**src/rtl/conv_coeff_sched.sv**
```systemverilog
// Coefficient scheduler: streams one of BANKS stored kernels serially while vsync is high, with vs/hs/dv/pix re-timed by 2 cycles.
// Optional CONV_COEFF_CHECKSUM_EN adds coeff_sum_o, a running sum of the emitted taps.
module conv_coeff_sched #(
  parameter int COEFFW = 16,
  parameter int NTAPS  = 25,
  parameter int BANKS  = 4,
  parameter int BANK_W = 2,
  parameter int PIXW   = 24
) (
  input  logic              clk,
  input  logic              rst,
  input  logic              vs_i,
  input  logic              hs_i,
  input  logic              dv_i,
  input  logic [PIXW-1:0]   pix_i,
  output logic              vs_o,
  output logic              hs_o,
  output logic              dv_o,
  output logic [PIXW-1:0]   pix_o,
  output logic [COEFFW-1:0] coeff_o,
  input  logic [BANK_W-1:0] bank_sel_i,
  output logic [BANK_W-1:0] active_bank_o,
  input  logic              wr_valid_i,
  output logic              wr_ready_o,
  input  logic [BANK_W-1:0] wr_bank_i,
  input  logic [4:0]        wr_idx_i,
  input  logic [COEFFW-1:0] wr_data_i,
  output logic              load_done_o,
  output logic              short_err_o,
  output logic              sel_err_o,
  input  logic              err_clr_i
`ifdef CONV_COEFF_CHECKSUM_EN
  ,
  output logic signed [COEFFW+4:0] coeff_sum_o
`endif
);

  typedef enum logic [1:0] {S_IDLE, S_LOAD, S_HOLD} state_t;

  localparam logic [4:0]        LAST_TAP = 5'(NTAPS - 1);
  localparam logic [4:0]        NTAPS_L  = 5'(NTAPS);
  localparam logic [BANK_W:0]   BANKS_L  = (BANK_W + 1)'(BANKS);
  localparam logic [COEFFW-1:0] UNITY    = COEFFW'(256);

  state_t              r_state, w_state_nxt;
  logic                r_vs_d1, r_hs_d1, r_dv_d1;
  logic [PIXW-1:0]     r_pix_d1;
  logic                r_vs_o, r_hs_o, r_dv_o;
  logic [PIXW-1:0]     r_pix_o;
  logic [COEFFW-1:0]   r_coeff;
  logic                r_done, r_short_err, r_sel_err;
  logic [BANK_W-1:0]   r_active;
  logic [4:0]          r_idx;
  logic [COEFFW-1:0]   r_mem [BANKS][NTAPS];

  logic                w_start, w_issue, w_last, w_short;
  logic                w_sel_ok, w_wr_ok, w_wr_en;
  logic [COEFFW-1:0]   w_tap;

  assign w_sel_ok = {1'b0, bank_sel_i} < BANKS_L;
  assign w_wr_ok  = ({1'b0, wr_bank_i} < BANKS_L) && (wr_idx_i < NTAPS_L);
  assign w_tap    = r_mem[r_active][r_idx];

  // Only the bank currently being streamed is locked against host writes.
  assign wr_ready_o = !((r_state == S_LOAD) && (wr_bank_i == r_active));
  assign w_wr_en    = wr_valid_i && wr_ready_o && w_wr_ok;

  always_comb begin
    w_state_nxt = r_state;
    w_start     = 1'b0;
    w_issue     = 1'b0;
    w_last      = 1'b0;
    w_short     = 1'b0;
    unique case (r_state)
      S_IDLE: begin
        if (vs_i && !r_vs_d1) begin
          w_start     = 1'b1;
          w_state_nxt = S_LOAD;
        end
      end
      S_LOAD: begin
        w_issue = 1'b1;
        if (r_idx == LAST_TAP) begin
          w_last      = 1'b1;
          w_state_nxt = S_HOLD;
        end else if (!vs_i) begin
          w_short     = 1'b1;
          w_state_nxt = S_IDLE;
        end
      end
      S_HOLD: begin
        if (!vs_i) w_state_nxt = S_IDLE;
      end
      default: w_state_nxt = S_IDLE;
    endcase
  end

  always_ff @(posedge clk) begin
    if (rst) begin
      r_state     <= S_IDLE;
      r_vs_d1     <= 1'b0;
      r_hs_d1     <= 1'b0;
      r_dv_d1     <= 1'b0;
      r_pix_d1    <= '0;
      r_vs_o      <= 1'b0;
      r_hs_o      <= 1'b0;
      r_dv_o      <= 1'b0;
      r_pix_o     <= '0;
      r_coeff     <= '0;
      r_done      <= 1'b0;
      r_short_err <= 1'b0;
      r_sel_err   <= 1'b0;
      r_active    <= '0;
      r_idx       <= '0;
    end else begin
      r_state     <= w_state_nxt;
      r_vs_d1     <= vs_i;
      r_hs_d1     <= hs_i;
      r_dv_d1     <= dv_i;
      r_pix_d1    <= pix_i;
      r_vs_o      <= r_vs_d1;
      r_hs_o      <= r_hs_d1;
      r_dv_o      <= r_dv_d1;
      r_pix_o     <= r_pix_d1;
      r_coeff     <= w_issue ? w_tap : '0;
      r_done      <= w_last;
      r_short_err <= w_short | (r_short_err & ~err_clr_i);
      r_sel_err   <= (w_start & ~w_sel_ok) | (r_sel_err & ~err_clr_i);
      if (w_start) begin
        r_idx <= '0;
        if (w_sel_ok) r_active <= bank_sel_i;
      end else if (w_issue && !w_last) begin
        r_idx <= r_idx + 5'd1;
      end
    end
  end

  // Banks come out of reset as the identity kernel (1.0 at the centre tap).
  always_ff @(posedge clk) begin
    if (rst) begin
      for (int b = 0; b < BANKS; b++)
        for (int k = 0; k < NTAPS; k++)
          r_mem[b][k] <= (k == NTAPS / 2) ? UNITY : '0;
    end else if (w_wr_en) begin
      r_mem[wr_bank_i][wr_idx_i] <= wr_data_i;
    end
  end

`ifdef CONV_COEFF_CHECKSUM_EN
  logic signed [COEFFW+4:0] r_sum;
  always_ff @(posedge clk) begin
    if (rst)          r_sum <= '0;
    else if (w_start) r_sum <= '0;
    else if (w_issue) r_sum <= r_sum + {{5{w_tap[COEFFW-1]}}, w_tap};
  end
  assign coeff_sum_o = r_sum;
`endif

  assign vs_o          = r_vs_o;
  assign hs_o          = r_hs_o;
  assign dv_o          = r_dv_o;
  assign pix_o         = r_pix_o;
  assign coeff_o       = r_coeff;
  assign load_done_o   = r_done;
  assign active_bank_o = r_active;
  assign short_err_o   = r_short_err;
  assign sel_err_o     = r_sel_err;

endmodule

```
**config.mk**
```make
export PLATFORM = ihp-sg13g2
export DESIGN_NAME = conv_coeff_sched
export DESIGN_NICKNAME = d
export VERILOG_FILES = /design/src/rtl/conv_coeff_sched.sv
export SDC_FILE = /design/constraint.sdc
export NUM_CORES = 2
export LEC_CHECK = 0
export BUFFER_PORTS_ARGS = -buffer_cell sg13g2_buf_2
export CORE_MARGIN = 17
export CORE_UTILIZATION = 30
export DETAILED_ROUTE_END_ITERATION = 12
export PLACE_DENSITY = 0.51
export SLEW_MARGIN = 30
export SYNTH_ARGS = -nofsm -noshare
export SYNTH_HDL_FRONTEND = slang
export SYNTH_SLANG_ARGS = --single-unit
```
**constraint.sdc**
```tcl
create_clock -name clk -period 4.68 [get_ports clk]
set_input_delay 0.936 -clock clk [delete_from_list [all_inputs] [get_ports clk]]
set_output_delay 0.936 -clock clk [all_outputs]
set_load 0.02 [all_outputs]
```
==> results.sh <==
export IMPL_outcome="complete, but fails checks"
export IMPL_failed_checks="fanout limit"
export IMPL_yosys_most_used_dff="dfrbpq_1"
export IMPL_core_rowCount=192
export IMPL_hpwl_after_detailed_placement_mm=289
export IMPL_cts_clk_slew_worst_paths_ns=0.03
export IMPL_slowest_cell_on_the_critical_path="nor2b_1"
export IMPL_maxCapViolations=0
export IMPL_fin_ws_ns=1.31
export IMPL_final_weighted_congestion_in_routability_driven_placement=0.463
export IMPL_htree_levels=5
export IMPL_worstReg2RegEnd="coeff_o[2]"
export IMPL_area_of_combinational_cells_with_multiple_inputs_um2=66200
export IMPL_synthDistinctLibCells=38
export IMPL_globalRouteOverflowTotal=0
export IMPL_area_sequential_um2=82500
export IMPL_delay_contributed_by_the_slowest_stage_of_the_critical_path_ns=0.68
export IMPL_die_w_um=764
export IMPL_ant_nets=0
export IMPL_die_area_um2=583000
export IMPL_buffer_ports_inserted=104
export IMPL_setup_reg_to_reg_worst_slack_ns=1.31
export IMPL_postLayoutCoreUtil=0.344
export IMPL_critPathLaunch="r_idx[0]"
export IMPL_synth_cells=7144
export IMPL_synth_avg_cell_area_um2=22.4
export IMPL_syn_to_final_growth_pct=13.8
export IMPL_ys_seq_elements=1684
export IMPL_timing_critical_path_to="coeff_o[2]"
export IMPL_worst_skew_late_latency_ns=0.48
export IMPL_final_net_count=9437
export IMPL_timing_clock_skew_ns=0.0198
export IMPL_routed_via_count_divided_by_cell_count=5.99
export IMPL_drv_fanout=1
export IMPL_leakage_power_of_the_design_nw=22700
export IMPL_final_min_clock_period_ns=3.37
export IMPL_root_buffer="buf_16"
export IMPL_number_of_antenna_violations_at_the_first_check_in_global_routing=9
export IMPL_worstPathCellList="buf_1 > buf_1 > nor2b_1 > buf_1 > buf_2 > a22oi_1 > a221oi_1 > a221oi_1 > a21oi_1"
export IMPL_criticalPathCategory="flip-flop to flip-flop"
export IMPL_final_cell_area_um2=182000
export IMPL_power_ir_vdd_worst_v=0.00496
export IMPL_reg2reg_depth=9
export IMPL_final_hold_violation_count=0
export IMPL_placeableCoreArea_um2=529000
export IMPL_chipHeight_um=764
export IMPL_drt_wl_total_mm=375
export IMPL_netlist_area_um2=160000
export IMPL_worst_setup_path_end_kind="flip-flop"
export IMPL_grt_pass1_wl_mm=530
export IMPL_drt_first_pass_iters=5
export IMPL_numCtsBuffers=260
export IMPL_area_after_detailed_placement_um2=169000
export IMPL_postCtsHoldBufs=0
export IMPL_post_drt_wl_per_cell_um=39.9
export IMPL_required_time_at_the_endpoint_of_the_critical_path_ns=4.97
export IMPL_max_freq_mhz=297
export IMPL_clock_tree_buffer_depth=4
export IMPL_drt_first_iter_violations=2592
export IMPL_tritoncts_clock_tree="done"
export IMPL_path_max_fanout=8
export IMPL_nFillCells=33000
export IMPL_drc=0
export IMPL_setup_total_negative_slack_ns=0
export IMPL_dp_slack_ns=0.936
export IMPL_ys_warnings_count=1
export IMPL_seq_area_frac_synth=0.516
export IMPL_first_global_vias=61000
export IMPL_dr_total_vias=56200
export IMPL_grt_max_degree=17
export IMPL_track_usage=0.0804
export IMPL_start_util=0.302
export IMPL_setup_repair_after_global_routing_missed_its_margin="false"
export IMPL_cts_resized_gates=0
export IMPL_clock_sinks=1684
export IMPL_setup_worst_path_start_class="flip-flop"
export IMPL_drive_above_1_share=0.0545
export IMPL_pin_slew_with_the_least_headroom_to_its_limit_ns=1.23
export IMPL_tapcell_inserted=0
export IMPL_cts_repair_timing_setup_buffer_count=0
export IMPL_slew_limit_headroom=0.509
export IMPL_powerDensity_nw_per_um2=187
export IMPL_drv_slew=0
export IMPL_boundaryPins=105
export IMPL_worstPathArrival_ns=3.66
export IMPL_min_period_over_period=0.719
export IMPL_timing_rr_start="r_idx[0]"
export IMPL_cpMostUsedCell="buf_1"
export IMPL_setup_viol=0
export IMPL_worstHoldPathType="flip-flop to flip-flop"
## cells in the final DEF, fill, tap and decap left out, drive strengths merged, types with 7 or more instances in the layout
cell type / synthesis / routed
nand4: 25 / 25
a21oi: 101 / 101
mux4: 347 / 347
inv: 15 / 16
nand3b: 23 / 23
nand2: 275 / 275
or2: 7 / 7
dfrbpq: 1684 / 1684
tiehi: 1 / 1684
a21o: 7 / 7
o21ai: 193 / 193
a22oi: 101 / 101
nor4: 26 / 26
nand3: 53 / 53
nor2: 49 / 49
nand2b: 218 / 218
nor3: 31 / 31
and3: 16 / 16
mux2: 1532 / 1532
nor2b: 1529 / 1529
a221oi: 27 / 27
buf: 826 / 1391
and2: 40 / 40
## stage by stage
stage | instances | hold slack, ns | total power [W]
6_report | 9395 | 0.253 | 0.0341
5_1_grt | 9393 | 0.258 | 0.0348
4_1_cts | 9393 | 0.249 | 0.0342
2_1_floorplan | 8827 | 0.246 | 0.0207
3_5_place_dp | 9119 | 0.249 | 0.0211
3_3_place_gp | 9119 | 0.247 | 0.0211
## cells by family (layout without fill, tap and decap cells)
group                  count (synthesis)  count (layout)  synth area share
multiplexers                        1879            1879             0.257
other                                  1            1686         0.0000454
flip-flops                          1684            1684             0.516
AO/OA/AOI/OAI                        429             429            0.0266
XOR/XNOR                               7               7          0.000636
AND/OR/NAND/NOR                     2303            2303             0.131
buffers and inverters                841            1407            0.0691
## power breakdown
group	switching [W]	total (W)	internal [W]
logic	0.000842	0.00141	0.000566
registers	0.0000179	0.0196	0.0196
clock network	0.00461	0.0131	0.00848
## layer usage
metal	track usage	wire length, um	up-vias
Metal1	-	-	29100
Metal2	0.186	193000	26500
Metal3	0.138	176000	627
Metal4	0.00132	5820	18
Metal5	0	139	-
## how the worst min path moves through the flow
stage,startpoint,endpoint,slack [ns],cells after the start
3_3_place_gp,r_pix_d1[19],pix_o[19],0.25,1
2_1_floorplan,r_dv_d1,dv_o,0.25,1
4_1_cts,r_pix_d1[18],pix_o[18],0.25,1
6_report,r_pix_d1[18],pix_o[18],0.25,1
5_1_grt,r_pix_d1[7],pix_o[7],0.26,1
3_5_place_dp,r_pix_d1[7],pix_o[7],0.25,1
## cell usage after synthesis (25+ instances only)
| master | number | area [um2] |
|---|---|---|
| nand4_1 | 25 | 272 |
| nor2_1 | 37 | 269 |
| mux2_1 | 1532 | 27800 |
| dfrbpq_1 | 1684 | 82500 |
| buf_8 | 163 | 3840 |
| buf_2 | 113 | 1030 |
| buf_4 | 125 | 1810 |
| o21ai_1 | 193 | 1750 |
| a221oi_1 | 27 | 392 |
| nand3_1 | 53 | 481 |
| nor4_1 | 26 | 283 |
| a22oi_1 | 101 | 1100 |
| nand2b_1 | 215 | 1950 |
| nor2b_1 | 1525 | 13800 |
| nand2_1 | 230 | 1670 |
| buf_16 | 31 | 1410 |
| mux4_1 | 347 | 13200 |
| and2_1 | 40 | 363 |
| buf_1 | 394 | 2860 |
| nor3_1 | 28 | 254 |
| a21oi_1 | 101 | 916 |
| nand2_2 | 45 | 490 |
## worst max-delay path: cells and delay by family (launching register included)
| kind | cells | cell delay (ns) |
|---|---|---|
| buffers and inverters | 4 | 1.15 |
| flip-flops | 1 | 0.28 |
| AND/OR/NAND/NOR | 1 | 0.68 |
| AO/OA/AOI/OAI | 4 | 1.09 |
## layout make-up
cell class | count | share of cell area
flip-flops and latches | 1684 | 0.454
multi-input cells | 4618 | 0.364
clock buffers | 273 | 0.0681
tie cells | 1684 | 0.0672
repair buffers | 1118 | 0.0465
inverters | 15 | 0.000459
clock inverters | 1 | 0.0000599
diodes | 2 | 0.0000599
## registers in the layout, summed over array words and instances, names as in the netlist, named ones only
name and flops:
hs_o 1, coeff_o 16, r_mem 1600, active_bank_o 2, r_pix_d1 24, r_state 2
r_vs_d1 1, vs_o 1, r_dv_d1 1, sel_err_o 1, pix_o 24, r_hs_d1 1
r_idx 5, short_err_o 1, dv_o 1, load_done_o 1
(Power assumes the default switching activity.)
